## src/rtl/qpsk_corr_demod.sv

```systemverilog
// qpsk_corr_demod: coherent QPSK correlation demodulator with burst detection.
// Waits in IDLE for a sample whose magnitude exceeds the threshold, then
// correlates one sample every DECIM clocks against an external sin/cos LO
// table addressed by lo_phase. It emits one hard decision per SPS samples
// and re-arms after SYMS_PER_FRAME symbols.
// Optional feature macro: SOFT_OUT_EN adds soft_i/soft_q, the raw correlator
// sums registered with each hard decision.
module qpsk_corr_demod #(
  parameter int DATA_W         = 9,
  parameter int SPS            = 32,
  parameter int SYMS_PER_FRAME = 32,
  parameter int DECIM          = 4,
  parameter int ACC_W          = 2 * DATA_W + $clog2(SPS)
) (
  input  logic                              clk,
  input  logic                              reset,
  input  logic signed [DATA_W-1:0]          channel_in,
  input  logic signed [DATA_W-1:0]          lo_sin,
  input  logic signed [DATA_W-1:0]          lo_cos,
  input  logic [DATA_W-2:0]                 threshold,
  input  logic                              flush,
  output logic [$clog2(SPS)-1:0]            lo_phase,
  output logic [1:0]                        sym_out,
  output logic                              sym_valid,
  output logic [$clog2(SYMS_PER_FRAME)-1:0] sym_idx,
  output logic                              frame_start,
  output logic                              frame_done,
`ifdef SOFT_OUT_EN
  output logic signed [ACC_W-1:0]           soft_i,
  output logic signed [ACC_W-1:0]           soft_q,
`endif
  output logic                              busy
);

  localparam int PH_W  = $clog2(SPS);
  localparam int IX_W  = $clog2(SYMS_PER_FRAME);
  localparam int DEC_W = (DECIM > 1) ? $clog2(DECIM) : 1;
  localparam int EXT_W = ACC_W - 2 * DATA_W;

  localparam logic [PH_W-1:0]  LAST_PH  = PH_W'(SPS - 1);
  localparam logic [IX_W-1:0]  LAST_SYM = IX_W'(SYMS_PER_FRAME - 1);
  localparam logic [DEC_W-1:0] LAST_DEC = DEC_W'(DECIM - 1);

  typedef enum logic {
    IDLE = 1'b0,
    ACQ  = 1'b1
  } state_t;

  state_t            state_q;
  logic [PH_W-1:0]   lo_phase_q;
  logic [DEC_W-1:0]  dec_cnt_q;
  logic [IX_W-1:0]   sym_cnt_q;
  logic [1:0]        sym_out_q;
  logic              sym_valid_q;
  logic [IX_W-1:0]   sym_idx_q;
  logic              frame_start_q;
  logic              frame_done_q;
  logic              busy_q;

  // Index 0 is the in-phase arm (lo_sin), index 1 the quadrature arm (lo_cos).
  logic signed [ACC_W-1:0]    acc_q      [2];
  logic signed [DATA_W-1:0]   lo_vec     [2];
  logic signed [2*DATA_W-1:0] prod_d     [2];
  logic signed [ACC_W-1:0]    prod_ext_d [2];
  logic signed [ACC_W-1:0]    sum_d      [2];

`ifdef SOFT_OUT_EN
  logic signed [ACC_W-1:0] soft_i_q;
  logic signed [ACC_W-1:0] soft_q_q;
`endif

  logic [DATA_W-1:0] mag_d;
  logic              detect_d;
  logic              tick_d;
  logic [1:0]        hard_d;

  assign lo_vec[0] = lo_sin;
  assign lo_vec[1] = lo_cos;

  // Per-arm product, sign extension to the accumulator width and running sum.
  generate
    for (genvar gi = 0; gi < 2; gi++) begin : g_arm
      assign prod_d[gi]     = channel_in * lo_vec[gi];
      assign prod_ext_d[gi] = {{EXT_W{prod_d[gi][2*DATA_W-1]}}, prod_d[gi]};
      assign sum_d[gi]      = acc_q[gi] + prod_ext_d[gi];
    end
  endgenerate

  // Magnitude in DATA_W bits so the most negative input maps to the largest value.
  assign mag_d    = channel_in[DATA_W-1] ? $unsigned(-channel_in) : $unsigned(channel_in);
  assign detect_d = ~flush & (mag_d > {1'b0, threshold});
  assign tick_d   = (dec_cnt_q == LAST_DEC);

  // Hard decision: bit1 follows the Q sign, bit0 is the inverted I sign.
  assign hard_d = {sum_d[1][ACC_W-1], ~sum_d[0][ACC_W-1]};

  // Main control: detection, sample-tick integration, symbol decisions, framing.
  always_ff @(posedge clk or negedge reset) begin
    if (!reset) begin
      state_q       <= IDLE;
      lo_phase_q    <= '0;
      dec_cnt_q     <= '0;
      sym_cnt_q     <= '0;
      sym_out_q     <= '0;
      sym_valid_q   <= 1'b0;
      sym_idx_q     <= '0;
      frame_start_q <= 1'b0;
      frame_done_q  <= 1'b0;
      busy_q        <= 1'b0;
      acc_q[0]      <= '0;
      acc_q[1]      <= '0;
`ifdef SOFT_OUT_EN
      soft_i_q      <= '0;
      soft_q_q      <= '0;
`endif
    end else begin
      sym_valid_q   <= 1'b0;
      frame_start_q <= 1'b0;
      frame_done_q  <= 1'b0;
      case (state_q)
        IDLE: begin
          busy_q     <= 1'b0;
          lo_phase_q <= '0;
          // A registered frame_done means the previous frame closed on the
          // last edge; skip detection for this one clock.
          if (detect_d && !frame_done_q) begin
            state_q       <= ACQ;
            busy_q        <= 1'b1;
            acc_q[0]      <= prod_ext_d[0];
            acc_q[1]      <= prod_ext_d[1];
            lo_phase_q    <= PH_W'(1);
            dec_cnt_q     <= '0;
            sym_cnt_q     <= '0;
            frame_start_q <= 1'b1;
          end
        end
        ACQ: begin
          if (flush) begin
            state_q    <= IDLE;
            busy_q     <= 1'b0;
            acc_q[0]   <= '0;
            acc_q[1]   <= '0;
            lo_phase_q <= '0;
            dec_cnt_q  <= '0;
            sym_cnt_q  <= '0;
          end else begin
            dec_cnt_q <= tick_d ? '0 : dec_cnt_q + 1'b1;
            if (tick_d) begin
              if (lo_phase_q == LAST_PH) begin
                sym_out_q   <= hard_d;
                sym_valid_q <= 1'b1;
                sym_idx_q   <= sym_cnt_q;
                acc_q[0]    <= '0;
                acc_q[1]    <= '0;
                lo_phase_q  <= '0;
`ifdef SOFT_OUT_EN
                soft_i_q    <= sum_d[0];
                soft_q_q    <= sum_d[1];
`endif
                if (sym_cnt_q == LAST_SYM) begin
                  // busy stays high one more cycle; IDLE clears it.
                  frame_done_q <= 1'b1;
                  state_q      <= IDLE;
                  sym_cnt_q    <= '0;
                end else begin
                  sym_cnt_q <= sym_cnt_q + 1'b1;
                end
              end else begin
                acc_q[0]   <= sum_d[0];
                acc_q[1]   <= sum_d[1];
                lo_phase_q <= lo_phase_q + 1'b1;
              end
            end
          end
        end
        default: state_q <= IDLE;
      endcase
    end
  end

  assign lo_phase    = lo_phase_q;
  assign sym_out     = sym_out_q;
  assign sym_valid   = sym_valid_q;
  assign sym_idx     = sym_idx_q;
  assign frame_start = frame_start_q;
  assign frame_done  = frame_done_q;
  assign busy        = busy_q;
`ifdef SOFT_OUT_EN
  assign soft_i      = soft_i_q;
  assign soft_q      = soft_q_q;
`endif

endmodule
```

## config.mk

```make
export PLATFORM = asap7
export DESIGN_NAME = qpsk_corr_demod
export DESIGN_NICKNAME = d
export VERILOG_FILES = /design/src/rtl/qpsk_corr_demod.sv
export SDC_FILE = /design/constraint.sdc
export NUM_CORES = 1
export LEC_CHECK = 0
export BUFFER_PORTS_ARGS = -buffer_cell BUFx2_ASAP7_75t_R
export CAP_MARGIN = 20
export CORE_MARGIN = 3
export CORE_UTILIZATION = 25
export CORNER = BC
export DETAILED_ROUTE_END_ITERATION = 8
export PLACE_DENSITY = 0.45
export SYNTH_ARGS = -nofsm -noshare
export SYNTH_HDL_FRONTEND = slang
export SYNTH_SLANG_ARGS = --single-unit
```

## constraint.sdc

```tcl
# times in ps, capacitances in fF
create_clock -name clk -period 1300 [get_ports clk]
set_input_delay 260 -clock clk [delete_from_list [all_inputs] [get_ports clk]]
set_output_delay 260 -clock clk [all_outputs]
set_load 0.5 [all_outputs]
```

Word level (Yosys, flattened, before mapping). Index checks and enable logic that the tools add are counted.

Magnitude comparators: 1. Multipliers: 2. Eq/ne operators: 7. Add/sub/neg operators: 6. Bitwise operators: 4. Muxes and demuxes: 39. Reductions and logical operators: 5.

Operators with widths (number): 46-bit two-way mux (4); 46-bit one-hot mux with 2 select lines (1); 23-bit by 18-bit adder with 23-bit output (2); 5-bit two-way mux (8); 9-bit by 9-bit multiplier with 18-bit output (2); 5-bit one-hot mux with 2 select lines (2); 1-bit two-way mux (17); 5-bit by 1-bit adder with 5-bit output, second input constant (2); 5-bit equality test, second input constant (2); 9-bit by 8-bit > comparator with 1-bit output (1); 9-bit two-way mux (1); 9-bit negation (1); 2-bit two-way mux (3); 3-bit by 2-bit inequality test with 1-bit output, second input constant (2); 2-bit inequality test, second input constant (2); 1-bit one-hot mux with 2 select lines (2); 2-bit one-hot mux with 2 select lines (1); 4-bit AND reduction (1); 1-bit NOT (3); 3-bit AND reduction (1); 2-bit by 1-bit adder with 2-bit output, second input constant (1); 2-bit equality test, second input constant (1); 2-bit AND reduction (1); 1-bit AND (1); 2 further kinds (2).

Flip-flop bits (word level): 70. Word-level logic and storage cells: 76. Input port bits: 38. Output and inout port bits: 16.

Longest topological paths before layout. Gate-level depths: netlist (run 1).

Depth in word-level cells: 7. Gate-level depth with buffers: 32. Mapped depth without buffers: 28.

Worst setup path after synthesis (run 1). OpenSTA, ideal clock, no wires.

Kind: in2reg. Start: in channel_in[1]. End: reg acc_q[41] (netlist name). Required time: 1285.3 ps. Path slack: 284.9 ps. Path buffers: 4. Arrival: 1000.5 ps. Setup time: 14.7 ps. Cell stages on the path: 30. Cells stage by stage: BUFx2 BUFx2 BUFx2 AND2x2 FAx1 INVx1 FAx1 INVx1 FAx1 INVx1 FAx1 FAx1 INVx1 OA21x2 OA222x2 BUFx3 FAx1 INVx1 OA211x2 AO21x1 OR3x1 MAJx2 AO221x1 AOI22x1 OA31x2 AND2x2 AOI22x1 OR4x1 OA211x2 INVx1.

Cells in the longest elaborated chain, start to end: 7. Elaborated cells between the ends (all ways): 14. Those cells by class: add/sub (2); mul (1); order compare (1); eq/ne (1); mux (6); bitwise (1); reduce/logical (2).

Ends and longest elaborated chain: start, declared (RTL line 17) `input logic signed [DATA_W-1:0] channel_in,`; parallel branches: the longest is 7 deep, another holds 23-bit by 18-bit adder with 23-bit output; end, declared (RTL line 61) `logic signed [ACC_W-1:0] acc_q [2];`.

Parallel ways; which one is timed is not known. The select of a mux whose other input is x is not followed. A chain may end at the register's enable or synchronous reset.

Worst setup path after layout (run 1).
Start: in channel_in[8]. End: reg acc_q[41] (netlist name).

The elaborated chain is that of the path after synthesis.

==> impl_metrics.ini, run 1 <==
[critical_path]
crit_arrival_ps = 1068
cp-end-kind = register
cp.required_ps = 1329
cp-start-kind = input port
cp_max_fo = 38
critPathKind = input port to register

[timing]
setup_viol = 0
drv_slew = 0
finalSetupTns_ps = 0
tightest_slew_ps = 239
fin_crit_ps = 1038
timing.fmax_mhz = 963
slew_headroom_pct = 25.4
hold_viol_final = 0
fin_skew_ps = 3.79
period_share_pct = 79.9
rsz0062_at_grt = false

[die]
fp.dieW_um = 33.4
die_y_um = 33.4
core_um2 = 738
num_io_pins = 54
num_rows = 100
die-area_mm2 = 0.00112
start_util_pct = 25.4

[yosys]
synth_most_common_cell = INVx1
yosysSeqAreaShare_pct = 14.1
syn_inst = 1575
synth_area_um2 = 188
synth_common_cells = INVx1 (293), AND2x2 (197), FAx1 (129)
synth_ff_type = DFFASRHQNx1
async_reset_ff_share_pct = 100
synth-seq-cells = 70
avgSynthCellArea_um2 = 0.119
synthTopCellsByArea = DFFASRHQNx1 (14%), FAx1 (14%), AND2x2 (9.2%), XNOR2x2 (9.1%), INVx1 (6.8%)
synth.distinct_cells = 56
synth_top_area_share_pct = 14.1
yosysTopAreaCell = DFFASRHQNx1
ys.warnings.count = 1

[place]
dpl.hpwl_um = 3140
numPortBuffers = 53
gp_congestion = 0.543

[drt]
drc = 0
final_antenna_net_count = 0
via_count = 13000
wire_per_inst_um = 2.13
drtPass1Iterations = 6
drt-total-wl_um = 4010
avgViaCountPerCell = 6.90
drt_iter0_markers = 415

[cts]
cts_resized = 0
post_cts.repair.setup_buffers = 0
cts_buffer_depth = 2
hold_buffers = 0
tritoncts = done
cts.htree.levels = 3
clock_sinks = 70
clock_latency_ps = 44
clockRootBuffer = BUFx8
cts-buffers-inserted = 9
clkTransAtPathRegs_ps = 14

[finish]
synthToLayoutAreaGrowth_pct = 5.39
drive_gt1_share_pct = 39.8
diodes = 0
nets = 1795

[flow_run]
drv_cap = 0

[global_route]
grt_max_degree = 61
grt-ovfl-total = 0
track_usage_pct = 4.32
grt_pass1_wl_um = 6400
first_global_vias = 12300

[hold_path]
hp-class = register to register

[status]
outcome = finished clean
## cells by family after synthesis
logic type / synth area share, %
adder cells (fa/ha/maj): 17.7
AND/OR/NAND/NOR: 24.0
XOR/XNOR: 13.5
flip-flops: 14.1
buffers and inverters: 10.5
other: 0.0233
AO/OA/AOI/OAI: 20.1
## placed cells by master, fill, tap and decap left out, types with 12 or more instances in the layout
cell type    instances
AND2x2             197
AND3x1              36
AND4x1              19
AO21x1              71
AO221x1             27
AOI21x1             16
BUFx2               54
DFFASRHQNx1         70
FAx1               129
INVx1              293
MAJx2               53
NAND2x1             54
NAND3x1             14
NOR2x1              43
NOR3x1              15
OA211x2             23
OA21x2              71
OAI21x1             29
OR2x2               32
OR3x1               35
OR4x1               12
TIEHIx1             70
XNOR2x2            107
XOR2x2              38
## per-stage QoR
step / area [µm²] / setup slack [ps] / hold WS, ps / utilization (%) / std cells
2_1_floorplan: 191 / 285 / 41.1 / - / 1644
3_3_place_gp: 196 / 226 / 44.1 / 26.5 / 1868
3_5_place_dp: 196 / 217 / 44.2 / 26.5 / 1868
4_1_cts: 198 / 263 / 45.1 / 26.8 / 1884
5_1_grt: 198 / 224 / 47.7 / 26.8 / 1884
6_report: 198 / 262 / 45.2 / 26.8 / 1884
## state kept, by name, indices dropped and copies added, names as in the netlist
register     count
acc_q           46
lo_phase         5
sym_cnt_q        5
sym_idx          5
dec_cnt_q        2
sym_out          2
busy             1
frame_done       1
frame_start      1
state_q          1
sym_valid        1
## area by class of cell
cell class / count / area, µm²
Fill cell: 3427 / 540
Multi-Input combinational cell: 1123 / 141
Sequential cell: 70 / 26.5
Inverter: 298 / 13.1
Tap cell: 251 / 7.32
Timing Repair Buffer: 56 / 4.13
Tie cell: 70 / 3.06
Clock buffer: 10 / 1.65
Clock inverter: 6 / 0.539
## critical path, cell delays in order
cell	delay [ps]
BUFx2	45
AND2x2	37
XNOR2x2	22
XNOR2x2	26
FAx1	28
INVx1	13
FAx1	29
INVx1	14
FAx1	68
FAx1	85
INVx1	22
OA21x2	19
OA222x2	36
FAx1	75
INVx1	23
OA211x2	28
AO21x1	16
OR3x1	25
MAJx2	25
AO221x1	27
AOI22x1	15
OA31x2	30
AND2x2	18
AOI22x1	10
OR4x1	27
OA211x2	26
INVx1	6
## routing by layer
| layer | vias up | wire length, µm | share of wire, % | track usage (%) |
|---|---|---|---|---|
| M7 | - | 0 | 0 | 0 |
| M2 | 7719 | 1830 | 46 | 11.1 |
| M5 | 0 | 44 | 1.1 | 0.574 |
| M4 | 19 | 270 | 6.7 | 1.10 |
| M3 | 411 | 1860 | 46 | 8.22 |
| M6 | 0 | 0 | 0 | 0 |
| M1 | 4849 | - | - | - |
## final timing paths
kind	from	endpoint	slack, ps	depth (start not counted)
min reg2reg	dec_cnt_q[1]	dec_cnt_q[1]	45	1
min in group asynchronous	reset	frame_start	219	1
min	dec_cnt_q[1]	dec_cnt_q[1]	45	1
max	channel_in[8]	acc_q[41]	262	27
max reg2reg	acc_q[23]	acc_q[41]	761	23
max in group asynchronous	reset	acc_q[33]	987	2
Power of run 1 is not shown: default switching activity piles up to over one toggle a cycle in this logic, so the estimate is an artifact.
==> inputs of run 2 (changes only) <==
Settings changed: ABC_AREA set to 1.
Clock period 1300 ps to 1022 ps, I/O delays scaled along.
==> run 2 against run 1 <==
Net effect: non-clock buffer count did not move; die area increased by 3.3%; sequential share of layout area is 0.63 points lower; critical path type unchanged; synthesized area grew 4.1%; via count rose by 2.8%; synthesized cell count grew 11%; worst setup slack got worse by 130 ps.
==> impl_metrics.ini, run 2 <==
[die]
num_io_pins = 54
die_y_um = 33.9
num_rows = 102
fp.dieW_um = 33.9
core_um2 = 769
start_util_pct = 25.4
die-area_mm2 = 0.00115

[drt]
drc = 0
wl_m4_um = 264
avgViaCountPerCell = 6.42
via_count = 13400
m2Wirelength_um = 1820
m3WireLength_um = 1890
drtPass1Iterations = 4
wire_per_inst_um = 1.95
drt_iter0_markers = 260
drt-total-wl_um = 4060
final_antenna_net_count = 0

[finish]
largest_reg_flops = 46
largest-register = acc_q
nets = 1988
stdcell_count = 2082
layout_commonest_cell = INVx1
drive_gt1_share_pct = 26.7
stdcell_area_um2 = 207
final_cell_mix = INVx1 (377), AND2x2 (175), NOR2x1 (154)
diodes = 0
synthToLayoutAreaGrowth_pct = 6.27

[yosys]
synth_area_um2 = 195
synth.distinct_cells = 44
ys.warnings.count = 1
synth_top_area_share_pct = 13.6
syn_inst = 1742
synth_ff_type = DFFASRHQNx1
synth-seq-cells = 70
synth_most_common_cell = INVx1
yosysTopAreaCell = DFFASRHQNx1
async_reset_ff_share_pct = 100
synth_common_cells = INVx1 (377), AND2x2 (175), NOR2x1 (154)
avgSynthCellArea_um2 = 0.112
synthTopCellsByArea = DFFASRHQNx1 (14%), FAx1 (13%), XOR2x2 (9.8%), INVx1 (8.4%), AND2x2 (7.8%)
yosysSeqAreaShare_pct = 13.6

[flow_run]
drv_cap = 0

[cts]
cts.htree.levels = 3
hold_buffers = 0
clockRootBuffer = BUFx8
cts_buffer_depth = 2
cts_resized = 0
cts-buffers-inserted = 9
clock_latency_ps = 44
tritoncts = done
post_cts.repair.setup_buffers = 0
clock_sinks = 70
clkTransAtPathRegs_ps = 14

[timing]
drv_slew = 0
period_share_pct = 87.3
fin_crit_ps = 892
hold_viol_final = 0
timing.fmax_mhz = 1120
setup_ws_ps = 130
slew_headroom_pct = 34.4
setup_viol = 0
rsz0062_at_grt = false
fin_skew_ps = 2.56
finalSetupTns_ps = 0
tightest_slew_ps = 210

[global_route]
grt-ovfl-total = 0
grt_max_degree = 62
track_usage_pct = 4.33
first_global_vias = 12600
grt_pass1_wl_um = 6550

[place]
dpl.hpwl_um = 3340
placed_area_um2 = 205
placed_cells = 2066
gp_congestion = 0.556
numPortBuffers = 53
pre_cts_ws_ps = 81.8

[critical_path]
cp_max_fo = 17
crit_arrival_ps = 920
rrSetupSlack_ps = 506
cp.required_ps = 1050
reg2reg_depth = 8
critPathKind = input port to register
cp-end-kind = register
cp-start-kind = input port

[status]
outcome = finished clean

[hold_path]
hp-class = register to register
whs_path_depth = 1
run 2: kinds of logic after synthesis:
family	synth area share [%]
buffers and inverters	11.1
other	0.0224
flip-flops	13.6
AO/OA/AOI/OAI	21.6
XOR/XNOR	11.6
adder cells (fa/ha/maj)	14.2
AND/OR/NAND/NOR	27.8
run 2: path summary, 6_finish.rpt:
path | startpoint | end
max reg2reg | state_q | acc_q[39]
max | channel_in[8] | acc_q[22]
min in group asynchronous | reset | acc_q[18]
min reg2reg | sym_out[1] | sym_out[1]
min | sym_out[1] | sym_out[1]
max in group asynchronous | reset | acc_q[26]
run 2: metrics by stage:
step / hold slack (ps) / util [%]
detailed placement: 39.3 / 26.7
CTS: 39.9 / 27.0
finish: 39.5 / 27.0
global placement: 39.0 / 26.7
global route: 40.8 / 27.0
floorplan: 36.9 / -
run 2: routing by layer:
metal  track usage [%]  share of wire, %  vias up
M1                   -                 -     5188
M2                10.8                45     7686
M3                8.18                47      440
M4                1.14               6.5       44
M5               0.895               2.1        0
M6                   0                 0        0
M7                   0                 0        -
run 2: layout make-up:
type	instances	area (µm²)
timing repair buffer	56	4.13
tap	256	7.46
clock buffer	12	2.06
multi-input combinational	1230	147
fill	3711	561
inverter	384	16.9
sequential	70	26.5
clock inverter	4	0.335
tie	70	3.06
run 2: critical path, stage by stage:
cell	delay [ps]
BUFx2	31
AND2x2	24
XNOR2x2	27
AND2x2	15
AO21x1	28
INVx1	15
FAx1	111
FAx1	75
INVx1	19
FAx1	52
XOR2x2	35
NOR2x1	11
NOR2x1	18
AND2x2	17
INVx1	7
AOI21x1	19
OAI21x1	10
INVx1	15
NOR2x1	14
AOI21x1	30
NOR2x2	25
XOR2x2	36
NAND2x2	11
OAI21x1	13
INVx1	10
AOI21x1	13
OAI21x1	9
AOI21x1	12
Power of run 2 is left out for the same reason.
==> inputs of run 3 (changes only) <==
--- a/config.mk
+++ b/config.mk
@@ -14,4 +14,5 @@
 export DETAILED_ROUTE_END_ITERATION = 8
 export PLACE_DENSITY = 0.45
+export SLEW_MARGIN = 20
 export SYNTH_ARGS = -nofsm -noshare
 export SYNTH_HDL_FRONTEND = slang
==> constraint.sdc (replaced) <==
# times in ps, capacitances in fF
create_clock -name clk -period 1022 [get_ports clk]
set_input_delay 102.2 -clock clk [delete_from_list [all_inputs] [get_ports clk]]
set_output_delay 102.2 -clock clk [all_outputs]
set_load 0.5 [all_outputs]
==> run 3 against run 2 <==
Net effect: fmax rose by 10%; register-to-register slack got worse by 30 ps; first-iteration DRC count decreased by 1.9%; core utilization about the same; die area unchanged; worst hold slack about the same; clock skew shrank 0.50 ps; cell area is 0.14% higher.
==> impl_metrics.ini, run 3 (same netlist as run 2, synthesis figures left out) <==
[status]
outcome = finished clean

[finish]
diodes = 0
regArea_um2 = 26.5
layout_commonest_cell = INVx1
largest_reg_flops = 46
drive_gt1_share_pct = 26.7
final_cell_mix = INVx1 (377), AND2x2 (175), NOR2x1 (154)
synthToLayoutAreaGrowth_pct = 6.42
multi_input_comb_area_um2 = 147
nets = 1988
largest-register = acc_q
stdcell_count = 2082
fillers = 3684

[cts]
post_cts.repair.setup_buffers = 0
cts.htree.levels = 3
tritoncts = done
cts-buffers-inserted = 9
hold_buffers = 0
cts_resized = 0
clock_latency_ps = 43
clockRootBuffer = BUFx8
clock_sinks = 70
clkTransAtPathRegs_ps = 11
cts_buffer_depth = 2

[timing]
holdWs_ps = 39.6
fin_crit_ps = 808
period_share_pct = 79.0
fin_skew_ps = 2.06
drv_slew = 0
finalSetupTns_ps = 0
setup_viol = 0
hold_viol_final = 0
slew_headroom_pct = 37.1
tightest_slew_ps = 201
timing.fmax_mhz = 1240
rsz0062_at_grt = false
setup_ws_ps = 214

[drt]
drc = 0
via_count = 13100
m3WireLength_um = 1850
m2Wirelength_um = 1780
wire_per_inst_um = 1.92
drtPass1Iterations = 4
avgViaCountPerCell = 6.31
wl_m4_um = 243
drt_iter0_markers = 255
final_antenna_net_count = 0
drt-total-wl_um = 3990

[die]
start_util_pct = 25.4
die_y_um = 33.9
num_io_pins = 54
core_um2 = 769
fp.dieW_um = 33.9
num_rows = 102
die-area_mm2 = 0.00115

[critical_path]
cp-start-kind = input port
cp_slowest_cell = FAx1
max_stage_delay_ps = 112
critPathBufInv = 6
cp.required_ps = 1050
crit_path_frequent_cell = INVx1
rrSetupSlack_ps = 476
critical-path-top-delay-family = adder cells
rr_startpoint = state_q
critPathKind = input port to register
cp-end-kind = register
reg2reg_depth = 8
crit_arrival_ps = 836
cp_max_fo = 25
r2r_end = acc_q[30]

[hold_path]
hp-class = register to register
whs_path_depth = 1
min_from = acc_q[29]
worstHoldEndpoint = acc_q[29]

[global_route]
grt_max_degree = 59
grt_pass1_wl_um = 6460
track_usage_pct = 4.25
first_global_vias = 12500
grt-ovfl-total = 0

[place]
gp_congestion = 0.553
pre_cts_ws_ps = 170
numPortBuffers = 53
dpl.hpwl_um = 3330
placed_cells = 2066

[flow_run]
drv_cap = 0
-- run 3: changes by cell type in the layout (fill, tap and decap cells not counted) --
cell,change
BUFx12,+2
INVx3,-2
BUFx2,+1
INVx5,-1
-- run 3: metal layers --
layer  share of wire, %  GRT usage [%]
M2                   45           10.3
M3                   46           8.10
M4                  6.1           1.23
M5                  2.8          0.998
M6                    0              0
M7                    0              0
-- run 3: worst max-delay path by stage --
stage / start / to / slack, ps / cells past startpoint
2_1_floorplan: channel_in[8] / sym_out[0] / 260 / 27
3_3_place_gp: channel_in[8] / sym_out[1] / 178 / 28
4_1_cts: channel_in[8] / acc_q[22] / 218 / 27
6_report: channel_in[8] / acc_q[22] / 214 / 28
5_1_grt: channel_in[8] / acc_q[22] / 181 / 27
3_5_place_dp: channel_in[8] / acc_q[22] / 170 / 27
-- run 3: final cells by class --
| cell class | count | area share [%] |
|---|---|---|
| Tie cell | 70 | 1.47 |
| Inverter | 384 | 8.15 |
| Clock inverter | 1 | 0.0421 |
| Multi-Input combinational cell | 1230 | 70.7 |
| Sequential cell | 70 | 12.8 |
| Timing Repair Buffer | 56 | 1.99 |
| Tap cell | 256 | 3.59 |
| Clock buffer | 15 | 1.25 |
-- run 3: through the flow --
stage | util, % | area [µm²]
floorplan | - | 198
detailed placement | 26.7 | 205
CTS | 27.0 | 208
global route | 27.0 | 208
global placement | 26.7 | 205
finish | 27.0 | 208
-- run 3: worst reg2reg max path, delay by kind of cell (launching register included) --
kind,cells,stage delay [ps]
flops,1,116
simple gates,3,166
compound gates,1,15
buf+inv,4,235
Power of run 3 is left out for the same reason.
